$ cat config.mk
export PLATFORM = ihp-sg13g2
export DESIGN_NAME = ddr_cmd_timing_gate
export DESIGN_NICKNAME = d
export VERILOG_FILES = /design/src/rtl/ddr_types_pkg.sv /design/src/rtl/ddr_bank_timer.sv /design/src/rtl/ddr_cmd_timing_gate.sv
export SDC_FILE = /design/constraint.sdc
export NUM_CORES = 2
export LEC_CHECK = 0
export BUFFER_PORTS_ARGS = -buffer_cell sg13g2_buf_2
export CORE_ASPECT_RATIO = 0.75
export CORE_MARGIN = 20
export CORE_UTILIZATION = 65
export DETAILED_ROUTE_END_ITERATION = 12
export PLACE_DENSITY = 0.85
export SLEW_MARGIN = 20
export SYNTH_ARGS = -nofsm -noshare
export SYNTH_HDL_FRONTEND = slang
export SYNTH_HIERARCHICAL = 1
export SYNTH_SLANG_ARGS = --single-unit
$ cat constraint.sdc
create_clock -name clk -period 4.1 [get_ports clk]
set_input_delay 0.82 -clock clk [delete_from_list [all_inputs] [get_ports clk]]
set_output_delay 0.82 -clock clk [all_outputs]
set_load 0.02 [all_outputs]
$ cat src/rtl/ddr_types_pkg.sv
// Shared command types and default DDR timing constants for the command timing gate.
// Timing values are in controller clock cycles.
package ddr_types_pkg;

    localparam int DDR_NUM_RANKS = 2;
    localparam int DDR_NUM_BANKS = 32;
    localparam int DDR_CW        = 10;
    localparam int DDR_TRCD      = 26;
    localparam int DDR_TRAS      = 52;
    localparam int DDR_TRP       = 26;
    localparam int DDR_TRRD      = 8;
    localparam int DDR_TRFC      = 472;
    localparam int DDR_TCCD      = 8;

    // Rank field carries a spare bit so an out-of-range rank can reach the gate.
    localparam int DDR_RANK_W    = 2;
    localparam int DDR_BANK_W    = 5;

    typedef enum logic [2:0] {
        CMD_NOP = 3'd0,
        CMD_ACT = 3'd1,
        CMD_RD  = 3'd2,
        CMD_WR  = 3'd3,
        CMD_PRE = 3'd4,
        CMD_REF = 3'd5
    } ddr_op_e;

    typedef struct packed {
        ddr_op_e                op;
        logic [DDR_RANK_W-1:0]  rank;
        logic [DDR_BANK_W-1:0]  bank;
    } ddr_cmd_t;

endpackage

$ cat src/rtl/ddr_bank_timer.sv
// Per-bank open flag plus tRCD/tRAS/tRP countdowns.
// ACT opens the bank and loads tRCD/tRAS; PRE closes it and loads tRP.
module ddr_bank_timer
    import ddr_types_pkg::*;
#(
    parameter int CW   = DDR_CW,
    parameter int TRCD = DDR_TRCD,
    parameter int TRAS = DDR_TRAS,
    parameter int TRP  = DDR_TRP
) (
    input  logic clk,
    input  logic rst,
    input  logic act_ld,
    input  logic pre_ld,
    output logic is_open,
    output logic rcd_ok,
    output logic ras_ok,
    output logic rp_ok
);

    logic [CW-1:0] rcd_q;
    logic [CW-1:0] ras_q;
    logic [CW-1:0] rp_q;

    // Loading T-1 spaces the issuing clock edges by at least T cycles.
    always_ff @(posedge clk or posedge rst) begin
        if (rst) begin
            is_open <= 1'b0;
            rcd_q   <= '0;
            ras_q   <= '0;
            rp_q    <= '0;
        end else begin
            if (act_ld) begin
                is_open <= 1'b1;
                rcd_q   <= CW'(TRCD - 1);
                ras_q   <= CW'(TRAS - 1);
            end else begin
                if (rcd_q != '0) rcd_q <= rcd_q - CW'(1);
                if (ras_q != '0) ras_q <= ras_q - CW'(1);
            end
            if (pre_ld) begin
                is_open <= 1'b0;
                rp_q    <= CW'(TRP - 1);
            end else if (rp_q != '0) begin
                rp_q <= rp_q - CW'(1);
            end
        end
    end

    assign rcd_ok = (rcd_q == '0);
    assign ras_ok = (ras_q == '0);
    assign rp_ok  = (rp_q == '0);

endmodule

$ cat src/rtl/ddr_cmd_timing_gate.sv
// Holds scheduler commands until DDR timing-legal, issuing through a one-entry output register.
// Optional `DDR_CMD_GATE_STATS_EN enables the saturating stall_cycles counter.
module ddr_cmd_timing_gate
    import ddr_types_pkg::*;
#(
    parameter int NUM_RANKS = DDR_NUM_RANKS,
    parameter int NUM_BANKS = DDR_NUM_BANKS,
    parameter int CW        = DDR_CW,
    parameter int TRCD      = DDR_TRCD,
    parameter int TRAS      = DDR_TRAS,
    parameter int TRP       = DDR_TRP,
    parameter int TRRD      = DDR_TRRD,
    parameter int TRFC      = DDR_TRFC,
    parameter int TCCD      = DDR_TCCD
) (
    input  logic        clk,
    input  logic        rst,
    input  logic        cmd_valid,
    output logic        cmd_ready,
    input  ddr_cmd_t    cmd,
    output logic        phy_valid,
    input  logic        phy_ready,
    output ddr_cmd_t    phy_cmd,
    output logic        bank_busy,
    output logic        rank_busy,
    output logic        proto_err,
    output logic [15:0] stall_cycles
);

    localparam int RK_W = (NUM_RANKS > 1) ? $clog2(NUM_RANKS) : 1;
    localparam int BK_W = (NUM_BANKS > 1) ? $clog2(NUM_BANKS) : 1;

    logic [NUM_BANKS-1:0] bank_open [NUM_RANKS];
    logic [NUM_BANKS-1:0] rcd_ok    [NUM_RANKS];
    logic [NUM_BANKS-1:0] ras_ok    [NUM_RANKS];
    logic [NUM_BANKS-1:0] rp_ok     [NUM_RANKS];
    logic [CW-1:0]        trrd_q    [NUM_RANKS];
    logic [CW-1:0]        trfc_q    [NUM_RANKS];
    logic [CW-1:0]        tccd_q;

    logic [RK_W-1:0]      rk;
    logic [BK_W-1:0]      bk;
    logic                 in_range;
    logic [NUM_RANKS-1:0] rank_sel;
    logic [NUM_BANKS-1:0] bank_sel;
    logic                 trfc_busy;
    logic                 state_err;
    logic                 bank_blk;
    logic                 rank_blk;
    logic                 legal;
    logic                 slot_free;
    logic                 issue;
    logic                 drop;

    assign rk       = cmd.rank[RK_W-1:0];
    assign bk       = cmd.bank[BK_W-1:0];
    assign in_range = (int'(cmd.rank) < NUM_RANKS) && (int'(cmd.bank) < NUM_BANKS);

    always_comb begin
        rank_sel     = '0;
        bank_sel     = '0;
        rank_sel[rk] = 1'b1;
        bank_sel[bk] = 1'b1;
    end

    // tCCD is column-command spacing, so it is reported through bank_busy.
    always_comb begin
        state_err = 1'b0;
        bank_blk  = 1'b0;
        rank_blk  = 1'b0;
        trfc_busy = (trfc_q[rk] != '0);
        if (cmd.op != CMD_NOP && !in_range) begin
            state_err = 1'b1;
        end else begin
            case (cmd.op)
                CMD_NOP: ;
                CMD_ACT: begin
                    state_err = bank_open[rk][bk];
                    bank_blk  = !rp_ok[rk][bk];
                    rank_blk  = (trrd_q[rk] != '0) || trfc_busy;
                end
                CMD_RD, CMD_WR: begin
                    state_err = !bank_open[rk][bk];
                    bank_blk  = !rcd_ok[rk][bk] || (tccd_q != '0);
                    rank_blk  = trfc_busy;
                end
                CMD_PRE: begin
                    state_err = !bank_open[rk][bk];
                    bank_blk  = !ras_ok[rk][bk];
                    rank_blk  = trfc_busy;
                end
                CMD_REF: begin
                    state_err = |bank_open[rk];
                    bank_blk  = !(&rp_ok[rk]);
                    rank_blk  = trfc_busy;
                end
                default: state_err = 1'b1;
            endcase
        end
    end

    // Handshake: a transfer happens on an edge where valid && ready. cmd_ready is also raised for
    // protocol-illegal commands, which are consumed and dropped. phy_cmd is held while phy_valid && !phy_ready.
    assign legal     = !state_err && !bank_blk && !rank_blk;
    assign slot_free = !phy_valid || phy_ready;
    assign cmd_ready = cmd_valid && slot_free && (legal || state_err);
    assign issue     = cmd_ready && legal && (cmd.op != CMD_NOP);
    assign drop      = cmd_ready && state_err;
    assign bank_busy = cmd_valid && !state_err && bank_blk;
    assign rank_busy = cmd_valid && !state_err && rank_blk;

    for (genvar r = 0; r < NUM_RANKS; r++) begin : g_rank
        for (genvar b = 0; b < NUM_BANKS; b++) begin : g_bank
            logic act_ld;
            logic pre_ld;
            assign act_ld = issue && (cmd.op == CMD_ACT) && rank_sel[r] && bank_sel[b];
            assign pre_ld = issue && (cmd.op == CMD_PRE) && rank_sel[r] && bank_sel[b];

            ddr_bank_timer #(
                .CW   (CW),
                .TRCD (TRCD),
                .TRAS (TRAS),
                .TRP  (TRP)
            ) u_bank_timer (
                .clk     (clk),
                .rst     (rst),
                .act_ld  (act_ld),
                .pre_ld  (pre_ld),
                .is_open (bank_open[r][b]),
                .rcd_ok  (rcd_ok[r][b]),
                .ras_ok  (ras_ok[r][b]),
                .rp_ok   (rp_ok[r][b])
            );
        end

        always_ff @(posedge clk or posedge rst) begin
            if (rst) begin
                trrd_q[r] <= '0;
                trfc_q[r] <= '0;
            end else begin
                if (issue && rank_sel[r] && cmd.op == CMD_ACT) trrd_q[r] <= CW'(TRRD - 1);
                else if (trrd_q[r] != '0)                       trrd_q[r] <= trrd_q[r] - CW'(1);
                if (issue && rank_sel[r] && cmd.op == CMD_REF) trfc_q[r] <= CW'(TRFC - 1);
                else if (trfc_q[r] != '0)                       trfc_q[r] <= trfc_q[r] - CW'(1);
            end
        end
    end

    always_ff @(posedge clk or posedge rst) begin
        if (rst) begin
            tccd_q    <= '0;
            phy_valid <= 1'b0;
            phy_cmd   <= '0;
            proto_err <= 1'b0;
        end else begin
            if (issue && (cmd.op == CMD_RD || cmd.op == CMD_WR)) tccd_q <= CW'(TCCD - 1);
            else if (tccd_q != '0)                               tccd_q <= tccd_q - CW'(1);
            if (issue) begin
                phy_valid <= 1'b1;
                phy_cmd   <= cmd;
            end else if (phy_ready) begin
                phy_valid <= 1'b0;
            end
            if (drop) proto_err <= 1'b1;
        end
    end

`ifdef DDR_CMD_GATE_STATS_EN
    logic [15:0] stall_q;

    always_ff @(posedge clk or posedge rst) begin
        if (rst) begin
            stall_q <= '0;
        end else if (cmd_valid && !cmd_ready && stall_q != 16'hFFFF) begin
            stall_q <= stall_q + 16'd1;
        end
    end

    assign stall_cycles = stall_q;
`else
    assign stall_cycles = 16'h0;
`endif

endmodule

### After elaboration in Yosys (flattened, before gate mapping)

Cells that the tools add are included.

| storage, ports and cells | value |
|---|---|
| bits in read-only memories | 0 |
| word-level logic and storage cells | 1,864 |
| output and inout port bits | 31 |
| RAM bits | 0 |
| bits in latches | 0 |
| memories | 0 |
| register bits | 2,046 |
| input bits | 14 |

| operators by class | value |
|---|---|
| shifts and indexed selects | 0 |
| bitwise gates (word level) | 1 |
| multiply operators | 0 |
| divide/modulo/power cells | 0 |
| reductions and logical operators | 829 |
| equal/unequal tests | 5 |
| $add $sub $neg | 197 |
| magnitude comparators | 6 |
| muxes and demuxes | 560 |

Operators with widths:

| operator | number |
|---|---|
| 10-bit 2-to-1 mux | 400 |
| 10-bit nonzero test | 199 |
| 10-bit by 1-bit subtractor with 10-bit output (second input constant) | 197 |
| 10-bit logical NOT | 192 |
| 2-bit nonzero test | 262 |
| 32-bit 2-to-1 mux | 12 |
| 1-bit logical AND | 154 |
| 1-bit 2-to-1 mux | 139 |
| 32-bit AND reduction | 1 |
| 32-bit OR reduction | 1 |
| 1-bit binary-select mux with 5-bit select | 4 |
| 1-bit logical NOT | 10 |
| 1-bit one-hot mux with 4 select lines | 2 |
| 3-bit by 2-bit equality test with 1-bit output (second input constant) | 2 |
| 3-bit equality test (second input constant) | 2 |
| 5-bit by 6-bit less-than comparator with 1-bit output (second input constant) | 1 |
| 1-bit demux with 5-bit select | 1 |
| 5-bit by 1-bit greater-or-equal comparator with 1-bit output (second input constant) | 1 |
| 1-bit logical OR | 5 |
| 4-bit OR reduction | 1 |
| 3-bit by 1-bit equality test with 1-bit output (second input constant) | 1 |
| 3-bit logical NOT | 1 |
| 3-bit nonzero test | 1 |
| 3-bit OR reduction | 1 |
| other kinds (8) | 8 |

### Longest topological paths before layout

| logic depth | value |
|---|---|
| word-level depth | 22 |
| gate-level depth with buffers | 19 |
| mapped depth without buffers | 13 |

### Cells and area by module

Netlist, hierarchy kept.

By module, submodules not included:

| module | instances | seq. area each (um2) | cells an instance | area an instance (um2) |
|---|---|---|---|---|
| ddr_bank_timer | 64 | 1,518.7 | 176 | 2,957.4 |
| ddr_cmd_timing_gate | 1 | 3,037.3 | 847 | 13,523.6 |

### Worst setup path after synthesis

No wires, ideal clock.

| timing | value |
|---|---|
| kind | input to output |
| start point | input port cmd[5] (netlist name) |
| end point | output port cmd_ready |
| arrival time | 2,300 ps |
| path buffers | 6 |
| slack | 980 ps |
| stages | 14 |
| cell sequence | buf_8 buf_16 mux4_1 mux2_1 and2_1 nor4_1 nand4_1 and2_1 buf_8 nand3_1 buf_4 buf_16 buf_8 o21ai_1 |

| on the way | value |
|---|---|
| longest elaborated chain between the ends | 15 |
| elaborated cells on any way between the ends | 54 |

RTL lines:

| element | line | RTL |
|---|---|---|
| start, declared | ddr_cmd_timing_gate.sv:20 | `input ddr_cmd_t cmd,` |
| 1-bit inverter with 2-bit output (not written as such) | - |  |
| 32-bit 2-to-1 mux (not written as such) (3 in a row) | ddr_cmd_timing_gate.sv:84 | `bank_blk = !rcd_ok[rk][bk] \|\| (tccd_q != '0);` |
| 1-bit binary-select mux with 5-bit select | ddr_cmd_timing_gate.sv:84 |  |
| 1-bit 2-to-1 mux (not written as such) | ddr_cmd_timing_gate.sv:84 |  |
| 1-bit logical NOT | ddr_cmd_timing_gate.sv:84 |  |
| 1-bit logical OR | ddr_cmd_timing_gate.sv:84 |  |
| 1-bit one-hot mux with 4 select lines | ddr_cmd_timing_gate.sv:75 | `case (cmd.op)` |
| 1-bit 2-to-1 mux | ddr_cmd_timing_gate.sv:72 | `if (cmd.op != CMD_NOP && !in_range) begin` |
| 1-bit logical NOT | ddr_cmd_timing_gate.sv:104 | `assign legal = !state_err && !bank_blk && !rank_blk;` |
| 1-bit logical AND (2 in a row) | ddr_cmd_timing_gate.sv:104 |  |
| 1-bit logical OR (*) | ddr_cmd_timing_gate.sv:106 | `assign cmd_ready = cmd_valid && slot_free && (legal \|\| state_err);` |
| 1-bit logical AND (*) | ddr_cmd_timing_gate.sv:106 |  |
| end, declared | ddr_cmd_timing_gate.sv:19 | `output logic cmd_ready,` |

Mark *: on every way between the ends. The rest lies on a longest branch, timed or not. The select of a mux whose other input is x is not followed.

### Final worst setup path

Same ends and word-level chain as after synthesis.

==> flow_summary.ini <==
[floorplanning]
die_w_um = 685
die_h_um = 524
row_count = 127
initial_utilization = 0.655
dieArea_mm2 = 0.359
ios = 45
n_tap_cell = 0
coreArea_mm2 = 0.309

[timing]
drv_slew = 0
fin_ws_ns = 0.0980
drv_fanout = 1
fin_crit_sh = 0.976
min_period_ns = 4.00
setup_viol = 0
relSlewSlack = 0.730
skew_ns = 0.0201
fmax_mhz = 250
worst_pin_slew_ns = 0.677
final_hold_viol_count = 0
worst_hold_slack_ns = 0.282

[grt]
grt_pass1_wl_mm = 639
antenna_found_initial = 1
grt_max_degree = 17
grt-ovfl-total = 0
grt_usage = 0.140
grt_pass1_vias = 94155

[critical_path]
worstPathArrival_ns = 3.18
rr_worst_depth = 17
path_max_fanout = 8
crit_chain = buf_2, buf_2, buf_1, buf_1, mux4_1, mux2_1, and2_1, nor4_1, nand4_1, and2_1, nand3_1, o21ai_1, buf_4, buf_2
path_common_cell = buf_2
crit_required_ns = 3.28
worstSetupEndpointType = output port
slowest_stage = mux4_1
path_class = in2out
slowest_delay_ns = 0.34
start_kind = primary input

[cells_and_area]
area_delta_synth_final_pct = 9.81
finalNetCount = 13099
final_core_util = 0.720
fillers = 12470
finalNonFillerCells = 13085
drive_gt1_frac = 0.0802
final_cell_area_mm2 = 0.223

[clocking]
cts_buffers = 337
cts_root_buf = buf_16
clock_latency_ns = 0.46
cts_buffer_depth = 4
cts_tree = done
cts_hold_buf = 0
clk_pin_slew_ns = 0.02
clock_sinks = 2046
htree_levels = 6

[detailed_routing]
num_vias = 100068
drc = 0
wire_per_inst_um = 31.3
via_per_inst = 7.65
metal4_length_mm = 29.4
drt-initial-drc-count = 7847
wl_metal3_mm = 176
wl_metal2_mm = 203
ant_nets = 0
routed_wl_mm = 410
drt_first_pass_iters = 5

[synthesis]
netlist_instances = 12111
synth_ff_type = dfrbpq_1
synth-seq-cells = 2046
synth.top_cell.area_share = 0.494
yosysMostFrequentCell = dfrbpq_1
synth.distinct_cells = 39
synthTopCellsByArea = dfrbpq_1 (49%), o21ai_1 (6.4%), nor3_1 (5.2%), or4_1 (4.6%), a21oi_1 (4.4%)
synth_area_mm2 = 0.203
syn_area_per_cell_um2 = 16.7
yosysTopAreaCell = dfrbpq_1
synth_sequential_area_ratio = 0.494
synth_commonest_cells = dfrbpq_1 (2046), o21ai_1 (1433), nor3_1 (1166)
yosys_warnings = 67

[flow_run]
maxCapViolations = 0

[worst_hold_path]
hold_path.class = reg2reg
whs_path_depth = 1

[run_status]
status = finished, violations left
violations = fanout limit

[placement]
place_congestion = 0.530
dpl-instance-area_mm2 = 0.207
place_ws_ns = -0.552
placed_cells = 12744
dp_hpwl_mm = 301
port_buffers = 28

[power]
ir_drop_mv = 10.7
power.static_leakage_nw = 7130
pwr_density_cell_mw_per_mm2 = 294
through the flow:
stage | setup TNS (ns) | power (mW)
finish | 0 | 65.5
CTS | 0 | 65.1
global placement | 0 | 45.7
floorplan | 0 | 44.8
global route | -0.00662 | 67.7
detailed placement | -221.31 | 47.0
routing by layer:
| layer | vias to the layer above | GRT usage | share of wire |
|---|---|---|---|
| Metal1 | 47885 | - | - |
| Metal2 | 47250 | 0.349 | 0.50 |
| Metal3 | 4797 | 0.213 | 0.43 |
| Metal4 | 136 | 0.0114 | 0.072 |
| Metal5 | - | 0.000875 | 0.0035 |
final cells by class:
cell class / count / area (um^2) / share of cell area
clock buffers: 337 / 15300 / 0.0686
diodes: 1 / 5.44 / 0.0000244
inverters: 721 / 3930 / 0.0176
multi-input cells: 8590 / 91100 / 0.409
repair buffers: 1373 / 12100 / 0.0541
clock inverters: 1 / 7.26 / 0.0000326
tie cells: 16 / 116 / 0.000521
flip-flops and latches: 2046 / 100000 / 0.450
cell usage in the layout (no fill, tap or decap), types with 14 or more instances in the layout:
cell and instances:
buf_8 50, inv_1 720, nand3_1 236, buf_4 127
nor3_2 181, a21oi_1 990, mux2_1 324, and2_1 91
a221oi_1 134, or4_1 642, nand2b_1 147, nor4_2 82
or3_1 450, buf_1 1002, tielo 16, buf_2 194
xor2_1 14, and3_1 68, or2_1 259, a21o_1 134
dfrbpq_1 2046, mux4_1 36, buf_16 337, or2_2 64
nor2_1 543, nor4_1 426, a22oi_1 152, nor2b_1 530
nor3_1 1147, o21ai_1 1433, nand4_1 183, nand2_1 292
report_power, final:
part / switching (mW) / internal (mW)
Clock: 6.11 / 12.0
Combinational: 5.70 / 4.35
Sequential: 3.82 / 33.5
worst max-delay path, delay by kind of cell:
kind / cells / cell delay [ns]
muxes: 2 / 0.49
and+or+nand+nor: 5 / 0.74
buffers and inverters: 6 / 1.02
AOI/OAI and AO/OA: 1 / 0.11
cells by family (layout without fill, tap and decap cells):
kind of cell / Yosys count / count (layout) / share of synthesized area
other: 1 / 17 / 0.0000358
buffers and inverters: 1474 / 2432 / 0.0575
DFF: 2046 / 2046 / 0.494
AOI/OAI and AO/OA: 2844 / 2844 / 0.135
muxes: 360 / 360 / 0.0358
xor gates and xnor gates: 22 / 22 / 0.00157
and+or+nand+nor: 5364 / 5364 / 0.276
repair_timing:
| item | CTS | global route |
|---|---|---|
| setup endpoints to repair | 263 | 223 |
| setup buffers | 0 | 2 |
| pin swaps | 0 | 2 |
| resized for setup | 5 | 21 |
state kept, by name, summed over array words and instances, names as in the netlist:
register	count
g_rank.g_bank.u_bank_timer/is_open	64
tccd_q	10
g_rank.g_bank.u_bank_timer/rp_q	640
phy_cmd	10
trrd_q	20
proto_err	1
g_rank.g_bank.u_bank_timer/ras_q	640
g_rank.g_bank.u_bank_timer/rcd_q	640
phy_valid	1
trfc_q	20
final timing paths:
path	from	end	slack, ns
worst max-delay path	cmd[5]	cmd_ready	0.1
worst min-delay path	tccd_q[6]$_DFFE_PP0P_	tccd_q[6]$_DFFE_PP0P_	0.28
worst max register to register	g_rank[1].g_bank[12].u_bank_timer/rp_q[1]$_DFFE_PP0P_	g_rank[1].g_bank[30].u_bank_timer/ras_q[1]$_DFFE_PP0P_	0.26
worst min register to register	tccd_q[6]$_DFFE_PP0P_	tccd_q[6]$_DFFE_PP0P_	0.28
max in group asynchronous	rst	g_rank[0].g_bank[11].u_bank_timer/ras_q[6]$_DFFE_PP0P_	1.93
min in group asynchronous	rst	g_rank[1].g_bank[27].u_bank_timer/ras_q[9]$_DFFE_PP0P_	0.84
Power figures use the tool's default switching activity.
